### config.mk
export PLATFORM = asap7
export DESIGN_NAME = alu_seq
export DESIGN_NICKNAME = d
export VERILOG_FILES = /design/src/rtl/alu_pkg.sv /design/src/rtl/alu_muldiv_iter.sv /design/src/rtl/alu_seq.sv
export SDC_FILE = /design/constraint.sdc
export NUM_CORES = 1
export LEC_CHECK = 0
export ABC_AREA = 1
export BUFFER_PORTS_ARGS = -buffer_cell BUFx4_ASAP7_75t_R
export CORE_MARGIN = 1
export CORE_UTILIZATION = 40
export CORNER = BC
export CTS_CLUSTER_SIZE = 10
export DETAILED_ROUTE_END_ITERATION = 8
export PLACE_DENSITY = 0.68
export SETUP_SLACK_MARGIN = 40.0
export SYNTH_ARGS = -nofsm -noshare
export SYNTH_HDL_FRONTEND = slang
export SYNTH_SLANG_ARGS = --single-unit
### constraint.sdc
# times in ps, capacitances in fF
create_clock -name clk -period 370 [get_ports clk]
set_input_delay 37 -clock clk [delete_from_list [all_inputs] [get_ports clk]]
set_output_delay 37 -clock clk [all_outputs]
set_load 5 [all_outputs]
### src/rtl/alu_pkg.sv
// Shared definitions for the sequential RV32I/M ALU: op codes, the M-select bit, FSM states.
// Op codes are XLEN-independent so that decode logic and benches can share them.
package alu_pkg;

    localparam int OP_M_BIT = 4;

    localparam logic [3:0] ALU_ADD  = 4'b0000;
    localparam logic [3:0] ALU_SLL  = 4'b0001;
    localparam logic [3:0] ALU_SLT  = 4'b0010;
    localparam logic [3:0] ALU_SLTU = 4'b0011;
    localparam logic [3:0] ALU_XOR  = 4'b0100;
    localparam logic [3:0] ALU_SRL  = 4'b0101;
    localparam logic [3:0] ALU_OR   = 4'b0110;
    localparam logic [3:0] ALU_AND  = 4'b0111;
    localparam logic [3:0] ALU_SUB  = 4'b1000;
    localparam logic [3:0] ALU_SRA  = 4'b1101;

    localparam logic [2:0] MD_MUL    = 3'b000;
    localparam logic [2:0] MD_MULH   = 3'b001;
    localparam logic [2:0] MD_MULHSU = 3'b010;
    localparam logic [2:0] MD_MULHU  = 3'b011;
    localparam logic [2:0] MD_DIV    = 3'b100;
    localparam logic [2:0] MD_DIVU   = 3'b101;
    localparam logic [2:0] MD_REM    = 3'b110;
    localparam logic [2:0] MD_REMU   = 3'b111;

    typedef enum logic [1:0] {
        IDLE = 2'd0,
        BUSY = 2'd1,
        DONE = 2'd2
    } state_t;

endpackage

### src/rtl/alu_muldiv_iter.sv
// Iterative M-extension unit (present only when ALU_MULDIV_EN is defined): one bit per cycle,
// radix-2 shift-add multiply or restoring divide on magnitudes, sign fixed up on the way out.
`ifdef ALU_MULDIV_EN
module alu_muldiv_iter
    import alu_pkg::*;
#(
    parameter int XLEN = 32
) (
    input  logic            clk,
    input  logic            reset,
    input  logic            start_i,
    input  logic [2:0]      op_i,
    input  logic [XLEN-1:0] a_i,
    input  logic [XLEN-1:0] b_i,
    output logic            done_o,
    output logic [XLEN-1:0] result_o
);

    localparam int CW = $clog2(XLEN);
    localparam logic [CW-1:0] LAST = CW'(XLEN - 1);

    logic              busy_q;
    logic [CW-1:0]     cnt_q;
    logic [2*XLEN-1:0] acc_q;
    logic [2*XLEN-1:0] acc_d;
    logic [XLEN-1:0]   mag_q;
    logic [2:0]        op_q;
    logic              neg_q;
    logic              neg_rem_q;

    logic              a_sgn;
    logic              b_sgn;
    logic [XLEN-1:0]   a_mag;
    logic [XLEN-1:0]   b_mag;
    logic [XLEN:0]     mul_sum;
    logic [XLEN:0]     div_shift;
    logic [XLEN:0]     div_diff;
    logic              div_ok;
    logic [2*XLEN-1:0] prod;

    always_comb begin
        a_sgn = a_i[XLEN-1] && (op_i == MD_MULH || op_i == MD_MULHSU ||
                                op_i == MD_DIV  || op_i == MD_REM);
        b_sgn = b_i[XLEN-1] && (op_i == MD_MULH || op_i == MD_DIV || op_i == MD_REM);
        a_mag = a_sgn ? -a_i : a_i;
        b_mag = b_sgn ? -b_i : b_i;
    end

    // acc_q holds {high product, multiplier} for mul and {remainder, quotient} for div.
    always_comb begin
        mul_sum   = {1'b0, acc_q[2*XLEN-1:XLEN]} + (acc_q[0] ? {1'b0, mag_q} : '0);
        div_shift = acc_q[2*XLEN-1:XLEN-1];
        div_diff  = div_shift - {1'b0, mag_q};
        div_ok    = !div_diff[XLEN];
        if (op_q[2]) begin
            acc_d = {div_ok ? div_diff[XLEN-1:0] : div_shift[XLEN-1:0], acc_q[XLEN-2:0], div_ok};
        end else begin
            acc_d = {mul_sum, acc_q[XLEN-1:1]};
        end
        prod = neg_q ? -acc_d : acc_d;
        if (!op_q[2]) begin
            result_o = (op_q[1:0] == 2'b00) ? prod[XLEN-1:0] : prod[2*XLEN-1:XLEN];
        end else if (!op_q[1]) begin
            result_o = neg_q ? -acc_d[XLEN-1:0] : acc_d[XLEN-1:0];
        end else begin
            result_o = neg_rem_q ? -acc_d[2*XLEN-1:XLEN] : acc_d[2*XLEN-1:XLEN];
        end
    end

    assign done_o = busy_q && (cnt_q == LAST);

    always_ff @(posedge clk) begin
        if (reset) begin
            busy_q    <= 1'b0;
            cnt_q     <= '0;
            acc_q     <= '0;
            mag_q     <= '0;
            op_q      <= '0;
            neg_q     <= 1'b0;
            neg_rem_q <= 1'b0;
        end else if (start_i) begin
            busy_q    <= 1'b1;
            cnt_q     <= '0;
            op_q      <= op_i;
            neg_q     <= a_sgn ^ b_sgn;
            neg_rem_q <= a_sgn;
            if (op_i[2]) begin
                acc_q <= {{XLEN{1'b0}}, a_mag};
                mag_q <= b_mag;
            end else begin
                acc_q <= {{XLEN{1'b0}}, b_mag};
                mag_q <= a_mag;
            end
        end else if (busy_q) begin
            acc_q <= acc_d;
            cnt_q <= cnt_q + 1'b1;
            if (cnt_q == LAST) begin
                busy_q <= 1'b0;
            end
        end
    end

endmodule
`endif

### src/rtl/alu_seq.sv
// Handshaked RV32I ALU with registered result; M-extension via alu_muldiv_iter when
// ALU_MULDIV_EN is defined, otherwise M ops return 0 with single-cycle latency.
module alu_seq
    import alu_pkg::*;
#(
    parameter int XLEN = 32
) (
    input  logic            clk,
    input  logic            reset,
    input  logic            in_valid,
    output logic            in_ready,
    input  logic [4:0]      op,
    input  logic [XLEN-1:0] s1,
    input  logic [XLEN-1:0] s2,
    output logic            out_valid,
    input  logic            out_ready,
    output logic [XLEN-1:0] d,
    output state_t          dbg_state
);

    localparam int SW = $clog2(XLEN);

    state_t          state_q;
    logic [XLEN-1:0] d_q;

    logic            accept;
    logic            m_iter;
    logic            iter_done;
    logic [XLEN-1:0] iter_res;
    logic [XLEN-1:0] base_res;
    logic [XLEN-1:0] imm_res;
    logic [SW-1:0]   shamt;

    // A finished result leaving this cycle frees the slot for a new request in the same cycle.
    assign in_ready  = (state_q == IDLE) || (state_q == DONE && out_ready);
    assign accept    = in_valid && in_ready;
    assign out_valid = (state_q == DONE);
    assign d         = d_q;
    assign dbg_state = state_q;
    assign shamt     = s2[SW-1:0];

    always_comb begin
        base_res = '0;
        case (op[3:0])
            ALU_ADD:  base_res = s1 + s2;
            ALU_SUB:  base_res = s1 - s2;
            ALU_SLL:  base_res = s1 << shamt;
            ALU_SRL:  base_res = s1 >> shamt;
            ALU_SRA:  base_res = $signed(s1) >>> shamt;
            ALU_SLT:  base_res = {{(XLEN-1){1'b0}}, $signed(s1) < $signed(s2)};
            ALU_SLTU: base_res = {{(XLEN-1){1'b0}}, s1 < s2};
            ALU_XOR:  base_res = s1 ^ s2;
            ALU_OR:   base_res = s1 | s2;
            ALU_AND:  base_res = s1 & s2;
            default:  base_res = '0;
        endcase
    end

`ifdef ALU_MULDIV_EN
    logic            div_zero;
    logic            div_ovf;
    logic            m_special;
    logic [XLEN-1:0] m_special_res;

    // Divide-by-zero and signed overflow bypass the iterative unit with fixed results.
    always_comb begin
        div_zero  = (s2 == '0);
        div_ovf   = !op[0] && (s1 == {1'b1, {(XLEN-1){1'b0}}}) && (s2 == '1);
        m_special = op[2] && (div_zero || div_ovf);
        if (div_zero) begin
            m_special_res = op[1] ? s1 : '1;
        end else begin
            m_special_res = op[1] ? '0 : s1;
        end
    end

    assign m_iter  = op[OP_M_BIT] && !m_special;
    assign imm_res = op[OP_M_BIT] ? m_special_res : base_res;

    alu_muldiv_iter #(.XLEN(XLEN)) u_muldiv (
        .clk      (clk),
        .reset    (reset),
        .start_i  (accept && m_iter),
        .op_i     (op[2:0]),
        .a_i      (s1),
        .b_i      (s2),
        .done_o   (iter_done),
        .result_o (iter_res)
    );
`else
    assign m_iter    = 1'b0;
    assign iter_done = 1'b0;
    assign iter_res  = '0;
    assign imm_res   = op[OP_M_BIT] ? '0 : base_res;
`endif

    always_ff @(posedge clk) begin
        if (reset) begin
            state_q <= IDLE;
            d_q     <= '0;
        end else if (accept) begin
            if (m_iter) begin
                state_q <= BUSY;
            end else begin
                state_q <= DONE;
                d_q     <= imm_res;
            end
        end else begin
            case (state_q)
                BUSY: begin
                    if (iter_done) begin
                        state_q <= DONE;
                        d_q     <= iter_res;
                    end
                end
                DONE: begin
                    if (out_ready) begin
                        state_q <= IDLE;
                    end
                end
                default: ;
            endcase
        end
    end

endmodule

==> flow_summary_export.csv, run 1 <==
group,metric,value,unit
critical_path,critPathMostFrequentCell,"OAI21x1",
final_layout,fin_area,216,sq um
synth,syn_inst,2034,
routing,wl_per_cell,3.04,um
die,core_area,508,sq um
synth,synth_nets,2110,
power_and_ir_drop,p_leak,137,nW
critical_path,critPathBufInv,2,
final_layout,final_common_cell,"NAND2x1",
critical_path,critical-path-top-delay-family,"simple AND/OR/NAND/NOR gates",
critical_path,worstPathMaxFanout,8,
timing,period_minus_slack,313,ps
power_and_ir_drop,peakVddDrop,1.72,mV
routing,drt_wl_total,6800,um
power_and_ir_drop,powerDensity,5280,nW/um^2
critical_path,end_kind,"register",
routing,drtIter0Drc,303,
global_route,grt_max_degree,64,
clocking,cts_hold_buf,0,
placed_design,placed_cell_area,215,sq um
synth,yosysSeqAreaShare,0.0466,
timing,tns,0,ps
synth,synth_top_area_frac,0.190,
die,fp.dieArea,611,sq um
global_route,grtUsagem3,0.252,
routing,wl_m3,3150,um
timing,finalHoldViolCount,0,
clocking,numCtsBuffers,5,
routing,post-route-drc-count,0,
critical_path,cpMaxStageDelayCell,"XOR2x2",
routing,wl_m4,1130,um
timing,clock_skew,1.25,ps
synth,synth_warnings,1,
final_layout,final.fill_count,2670,
critical_path,crit_type,"in2reg",
synth,synth_area,207,sq um
timing,slew-limit-headroom,0.461,
die,die_h,24.7,um
critical_path,cp.required,392,ps
placed_design,io_buffer_count,107,
clocking,cts_resized,0,
critical_path,cpPeakStageDelay,38,ps
die,start_util,0.406,
synth,yosysTopAreaCell,"AOI21x1",
global_route,first_global_vias,15816,
global_route,grt_pass1_wl,9770,um
timing,drv_slew,0,
timing,setup_violations,0,
power_and_ir_drop,totalPowerFinal,1.14,mW
critical_path,arrival,336,ps
final_layout,syn2layout_area_growth,4.62,%
clocking,h-tree-depth,2,
clocking,cts_sinks,33,
synth,synthTopCellsByArea,"AOI21x1 (19%), OAI21x1 (17%), NAND2x1 (15%)",
status,outcome,"completed",
clocking,clk_latency,36,ps
worst_hold_path,worstHoldPathType,"in2reg",
timing,holdWs,28.9,ps
timing,max_clock_freq,3190,MHz
final_layout,drive_gt1_frac,0.203,
final_layout,final_cell_mix,"NAND2x1 (350), AOI21x1 (336), OAI21x1 (308), INVx1 (227), NOR2x1 (192)",
die,fp-row-count,83,
critical_path,cp_cell_sequence,"BUFx4 -> XOR2x2 -> NOR2x2 -> NAND2x1 -> INVx2 -> AND2x2 -> AOI21x1 -> OAI21x1 -> NAND2x1 -> OA211x2 -> FAx1 -> OR5x1 -> AND4x1 -> OAI21x1 -> OAI21x1 -> AOI21x1",
clocking,cts_root_buffer,"BUFx8",
synth,syn_avg_cell_area,0.102,sq um
clocking,postCtsSetupRepairBufs,0,
clocking,cts_tree,"done",
synth,yosys.cell_types.count,44,
global_route,gr-usage-all-layers,0.130,
final_layout,nNetsFinal,2143,
clocking,clk_pin_slew_worst_paths,11,ps
global_route,top_usage_layer,"M2",
global_route,grt_util_m4,0.0596,
placed_design,dpl.hpwl,5770,um
critical_path,start_kind,"input port",
die,io_pins,109,
die,die_w,24.7,um
job,max_cap_violations,0,
routing,final_antenna_net_count,0,
global_route,use_m2,0.297,
global_route,overflow,0,
routing,firstDrtPassIters,6,
final_layout,diodes,0,
synth,synth-seq-cells,33,
routing,num_vias,18682,
timing,fin_crit_sh,0.847,
clocking,clock_path_buffers,2,
routing,vias_per_cell,8.37,
timing,rsz0062_at_grt,"no",
routing,m2Wirelength,2280,um
timing,tightest_slew,173,ps
placed_design,gp_congestion,0.690,
==> cells by family (layout without fill, tap and decap cells) <==
logic type	after synthesis	count (layout)	share of synthesized area
compound gates	806	806	0.447
xor+xnor	66	66	0.0513
fa+ha+maj	5	5	0.00424
buf+inv	358	391	0.104
other cells	1	1	0.000212
flops	33	33	0.0466
simple gates	765	765	0.347
==> per-stage QoR <==
stage | instances | utilization | setup WS, ps
floorplan | 2034 | - | 60.4
CTS | 2233 | 0.425 | 68.2
global placement | 2226 | 0.423 | 33.0
finish | 2233 | 0.425 | 56.6
global route | 2233 | 0.425 | 54.2
detailed placement | 2226 | 0.423 | 30.6
==> worst paths after layout <==
path | start | to | slack [ps] | cells after the start
min reg2reg | d[0] | d[0] | 49 | 3
min | out_ready | dbg_state[1] | 29 | 4
max reg2reg | dbg_state[1] | d[4] | 151 | 7
max | s1[12] | d[0] | 57 | 16
==> cell type report <==
| type | instances | area [sq um] | area share |
|---|---|---|---|
| Inverter | 242 | 10.8 | 0.0501 |
| Clock buffer | 7 | 1.06 | 0.00493 |
| Tie cell | 1 | 0.0437 | 0.000202 |
| Sequential cell | 33 | 9.62 | 0.0445 |
| Tap cell | 166 | 4.84 | 0.0224 |
| Multi-Input combinational cell | 1642 | 175 | 0.812 |
| Timing Repair Buffer | 142 | 14.3 | 0.0661 |
==> state kept, by name, indices dropped and copies added (netlist names) <==
signal / flops
d: 32
dbg_state: 1
==> cell usage after synthesis (all sizes together) <==
library cell and number:
XOR2 42, AND5 1, AND3 36, OR3 3, TIELO 1, AOI21 336
DFFHQN 33, NOR3 8, MAJ 2, XNOR2 24, OR2 15, AND2 91
OAI21 308, BUF 116, INV 242, NAND2 364, OR5 2, OA22 4
AOI211 3, AOI221 3, AO221 11, AO22 1, AOI22 9, OA21 46
AO21 78, AND4 3, OA211 3, NOR2 207, OAI22 4, NAND3 29
OR4 6, FA 3
==> report_power, final <==
group	switching, mW	internal, mW
clock network	0.0481	0.0711
logic	0.580	0.298
registers	0.00129	0.142
total	0.630	0.511
==> routing by layer <==
layer | vias to the layer above | share of wire
M7 | - | 0
M6 | 0 | 0.00088
M5 | 9 | 0.034
M4 | 193 | 0.17
M3 | 1620 | 0.46
M2 | 10097 | 0.34
M1 | 6763 | -
==> worst reg2reg max path: stages, from the launching register on <==
cell and delay [ps]:
DFFHQNx1 40, NOR2x1 11, INVx1 14, NAND2x1 12, NOR2x1 9, BUFx3 50, OAI21x1 56, AOI21x1 14
Power figures use the tool's default switching activity.
==> inputs of run 2 (changes only) <==
clock period = 320 ps   (was 370 ps; I/O delays follow)
==> run 2 against run 1 <==
Effect of this change: critical path depth decreased by 4; global-route usage decreased by 0.38 points; worst hold slack got worse by 6.6 ps; design area increased by 4.0%; sequential share of layout area decreased by 0.17 points; first-iteration DRC count increased by 8.3%; largest cell class unchanged; highest routed layer unchanged.
==> flow_summary_export.csv, run 2 (synthesized netlist as in run 1, its figures left out) <==
group,metric,value,unit
routing,wl_per_cell,2.85,um
die,die_h,24.7,um
placed_design,dp_cells,2281,
global_route,first_global_vias,16084,
placed_design,dpl.hpwl,5690,um
global_route,grt_max_degree,65,
final_layout,nNetsFinal,2214,
routing,drt_wl_total,6580,um
routing,wl_m3,3100,um
status,outcome,"completed",
timing,rsz0062_at_grt,"no",
die,die_w,24.7,um
final_layout,syn2layout_area_growth,8.81,%
routing,final_antenna_net_count,0,
die,fp-row-count,83,
final_layout,diodes,0,
timing,slew-limit-headroom,0.159,
clocking,h-tree-depth,2,
placed_design,io_buffer_count,107,
timing,max_clock_freq,3330,MHz
routing,wl_m4,974,um
critical_path,end_kind,"register",
clocking,cts_tree,"done",
timing,postLayoutSetupSlackWorst,19.8,ps
critical_path,start_kind,"input port",
global_route,gr-usage-all-layers,0.127,
timing,holdWs,22.3,ps
final_layout,final_common_cell,"NAND2x1",
critical_path,worstPathMaxFanout,54,
clocking,numCtsBuffers,5,
timing,tightest_slew,269,ps
placed_design,gp_congestion,0.690,
critical_path,critPathBufInv,3,
critical_path,cpPeakStageDelay,40,ps
routing,m2Wirelength,2350,um
timing,clock_skew,1.70,ps
routing,firstDrtPassIters,4,
timing,finalHoldViolCount,0,
timing,fin_crit_sh,0.938,
power_and_ir_drop,peakVddDrop,2.04,mV
clocking,clk_pin_slew_worst_paths,11,ps
job,max_cap_violations,0,
global_route,overflow,0,
final_layout,fin_util,0.442,
routing,drtIter0Drc,328,
clocking,cts_root_buffer,"BUFx8",
routing,highest-signal-layer,"M6",
power_and_ir_drop,p_leak,144,nW
die,core_area,508,sq um
timing,drv_slew,0,
critical_path,cpMaxStageDelayCell,"NOR2x1",
final_layout,largest_register_ffs,32,
final_layout,final_cell_mix,"NAND2x1 (344), AOI21x1 (336), OAI21x1 (308), INVx1 (224), NOR2x1 (181)",
clocking,clk_latency,37,ps
critical_path,cp.required,344,ps
critical_path,r2r_slack,122,ps
routing,vias_per_cell,8.11,
timing,setup_violations,0,
global_route,grt_pass1_wl,9590,um
power_and_ir_drop,totalPowerFinal,1.37,mW
critical_path,crit_type,"in2reg",
critical_path,critical-path-top-delay-family,"simple AND/OR/NAND/NOR gates",
timing,period_minus_slack,300,ps
die,io_pins,109,
placed_design,preCtsSetupSlack,-3.21,ps
clocking,cts_sinks,33,
worst_hold_path,worstHoldPathType,"in2reg",
routing,post-route-drc-count,0,
power_and_ir_drop,powerDensity,6110,nW/um^2
critical_path,arrival,324,ps
die,fp.dieArea,611,sq um
critical_path,cp_cell_sequence,"BUFx4 -> BUFx6f -> NOR2x1 -> INVx1 -> AOI22x1 -> OAI21x1 -> NAND2x1 -> AOI21x1 -> NOR3x1 -> NAND2x1 -> OAI21x1 -> AOI21x1",
final_layout,drive_gt1_frac,0.239,
die,start_util,0.406,
clocking,cts_hold_buf,0,
final_layout,fin_cells,2305,
routing,num_vias,18692,
clocking,clock_path_buffers,2,
-- run 2: final timing paths --
kind,cells after the start,endpoint,start
setup / recovery,12,d[13],s2[2]
hold / removal,4,dbg_state[1],out_ready
setup reg to reg,7,d[9],dbg_state[1]
hold reg to reg,3,d[25],d[25]
-- run 2: worst min-delay path: stages --
cell and delay [ps]:
BUFx4 14, NOR2x1 6, INVx1 9, AOI21x1 8
-- run 2: power by group --
group | switching [mW] | total (mW) | internal [mW] | leakage, nW
Combinational | 0.679 | 1.06 | 0.383 | 138
Clock | 0.0603 | 0.144 | 0.0836 | 0.940
Sequential | 0.00151 | 0.165 | 0.164 | 5.43
-- run 2: cell type report --
class / instances / area (sq um)
tap: 166 / 4.84
multi-input combinational: 1642 / 176
clock inverter: 1 / 0.0729
inverter: 242 / 10.9
sequential: 33 / 9.62
fill: 2602 / 284
clock buffer: 7 / 1.06
tie: 1 / 0.0437
timing repair buffer: 213 / 21.7
-- run 2: metal layers --
metal  vias to the layer above  track usage
M4                         141       0.0435
M1                        6906            -
M7                           -            0
M2                       10046        0.300
M6                           0            0
M5                           2       0.0201
M3                        1597        0.250
-- run 2: through the flow --
stage	setup TNS, ps	cell area, sq um
5_1_grt	0	225
3_3_place_gp	0	221
2_1_floorplan	0	208
6_report	0	225
3_5_place_dp	-4.36	221
4_1_cts	0	222
-- run 2: timing repair --
action / in CTS / in global routing
setup buffers: 0 / 16
endpoints found under the setup margin: 4 / 27
pin swaps: 0 / 17
gates resized for setup: 1 / 20
==> inputs of run 3 (changes only) <==
clock period = 390 ps   (was 320 ps; I/O delays follow)
==> run 3 against run 2 <==
Effect of this change: worst setup slack better by 53 ps; non-clock buffer count shrank 84; routed wire length up 3.8%; register-to-register slack gained 54 ps; sequential cell count stayed put; sequential share of layout area increased by 0.18 points; critical path depth unchanged; largest power group unchanged.
==> flow_summary_export.csv, run 3 (synthesized netlist as in run 1, its figures left out) <==
group,metric,value,unit
global_route,gr-usage-all-layers,0.131,
global_route,first_global_vias,15714,
power_and_ir_drop,clkPwrFrac,0.155,
clocking,cts_hold_buf,0,
die,core_area,508,sq um
critical_path,end_kind,"register",
routing,wl_per_cell,3.07,um
die,start_util,0.406,
timing,clock_skew,1.16,ps
global_route,grt_max_degree,68,
clocking,numCtsBuffers,5,
final_layout,fin_util,0.424,
routing,vias_per_cell,8.33,
power_and_ir_drop,power_switching,601,uW
die,die_h,24.7,um
clocking,cts_tree,"done",
critical_path,cp.required,413,ps
final_layout,largest_register_ffs,32,
routing,firstDrtPassIters,4,
routing,drtIter0Drc,365,
timing,tns,0,ps
power_and_ir_drop,swShare,0.527,
placed_design,gp_congestion,0.697,
die,fp.dieArea,611,sq um
final_layout,seqCellArea,9.62,sq um
routing,num_vias,18493,
global_route,grt_pass1_wl,9820,um
timing,finalHoldViolCount,0,
status,outcome,"completed",
power_and_ir_drop,seqPwrFrac,0.119,
clocking,postCtsSetupRepairBufs,0,
global_route,grt_util_m4,0.0567,
die,die_w,24.7,um
timing,max_clock_freq,3160,MHz
critical_path,crit_type,"in2reg",
timing,fin_crit_sh,0.812,
final_layout,drive_gt1_frac,0.199,
timing,setup_violations,0,
clocking,clk_latency,36,ps
placed_design,io_buffer_count,107,
final_layout,syn2layout_area_growth,4.44,%
worst_hold_path,worstHoldPathType,"in2reg",
timing,drv_slew,0,
die,io_pins,109,
power_and_ir_drop,p_int,540,uW
job,max_cap_violations,0,
power_and_ir_drop,combPwrFrac,0.726,
power_and_ir_drop,totalPowerFinal,1.14,mW
routing,drt_wl_total,6830,um
final_layout,final_cell_mix,"NAND2x1 (350), AOI21x1 (336), OAI21x1 (308), INVx1 (227), NOR2x1 (192)",
timing,period_minus_slack,317,ps
clocking,cts_root_buffer,"BUFx8",
critical_path,arrival,340,ps
clocking,clk_pin_slew_worst_paths,11,ps
critical_path,r2r_slack,176,ps
global_route,overflow,0,
power_and_ir_drop,p_leak,137,nW
power_and_ir_drop,peakVddDrop,2.42,mV
timing,tightest_slew,199,ps
die,fp-row-count,83,
critical_path,start_kind,"input port",
final_layout,multiInputGateArea,175,sq um
final_layout,diodes,0,
global_route,top_usage_layer,"M2",
placed_design,dpl.hpwl,5800,um
timing,slew-limit-headroom,0.377,
critical_path,worstPathMaxFanout,67,
routing,final_antenna_net_count,0,
clocking,clock_path_buffers,2,
final_layout,nNetsFinal,2130,
final_layout,final.fill_count,2697,
power_and_ir_drop,powerDensity,5290,nW/um^2
routing,post-route-drc-count,0,
clocking,h-tree-depth,2,
clocking,cts_resized,0,
global_route,use_m2,0.296,
timing,rsz0062_at_grt,"no",
clocking,cts_sinks,33,
final_layout,final_common_cell,"NAND2x1",
global_route,grtUsagem3,0.258,
run 3: cell types whose count changed in the layout (fill, tap and decap cells not counted), moves of 4 or more:
cell / before / now
BUFx3: 89 / 16
NOR2x1: 181 / 192
NOR2x2: 26 / 15
BUFx6f: 13 / 6
NAND2x1: 344 / 350
NAND2x2: 20 / 14
BUFx12f: 4 / 0
run 3: path summary, 6_finish.rpt:
| kind | cells past startpoint | startpoint | end |
|---|---|---|---|
| worst max-delay path | 12 | s2[1] | d[9] |
| worst min-delay path | 4 | out_ready | dbg_state[1] |
| worst max register to register | 7 | dbg_state[1] | d[9] |
| worst min register to register | 3 | d[6] | d[6] |
run 3: metal layers:
layer	vias up	wire length, um	part of all wire
M1	6738	-	-
M2	9916	2240	0.33
M3	1639	3190	0.47
M4	192	1150	0.17
M5	6	245	0.036
M6	2	7	0.0010
M7	-	3	0.00044
run 3: critical path: stages:
cell,delay [ps]
BUFx4,23
BUFx6f,30
AOI21x1,57
OAI21x1,19
AOI21x1,13
OAI21x1,14
INVx1,11
NOR2x1,10
AO21x1,21
NAND2x1,11
OAI21x1,14
AOI21x1,14
run 3: final cells by class:
class,instances,area share
sequential,33,0.0446
multi-input combinational,1642,0.813
clock buffer,8,0.00825
timing repair buffer,129,0.0612
inverter,242,0.0502
tap,166,0.0224
tie,1,0.000203
run 3: power by group through the flow:
stage / logic (mW) / clock network, mW / registers, mW
floorplan: 0.691 / 0 / 0.140
global route: 0.850 / 0.184 / 0.136
detailed placement: 0.813 / 0 / 0.140
finish: 0.828 / 0.177 / 0.136
global placement: 0.807 / 0 / 0.140
CTS: 0.814 / 0.180 / 0.136
run 3: through the flow:
step / cell area, sq um / hold WS, ps / cells / setup WS (ps)
5_1_grt: 216 / 29.9 / 2221 / 75.8
3_5_place_dp: 214 / 48.4 / 2213 / 47.2
4_1_cts: 216 / 28.9 / 2221 / 90.8
6_report: 216 / 29.4 / 2221 / 73.2
3_3_place_gp: 214 / 48.3 / 2213 / 48.7
2_1_floorplan: 207 / 47.2 / 2034 / 78.4
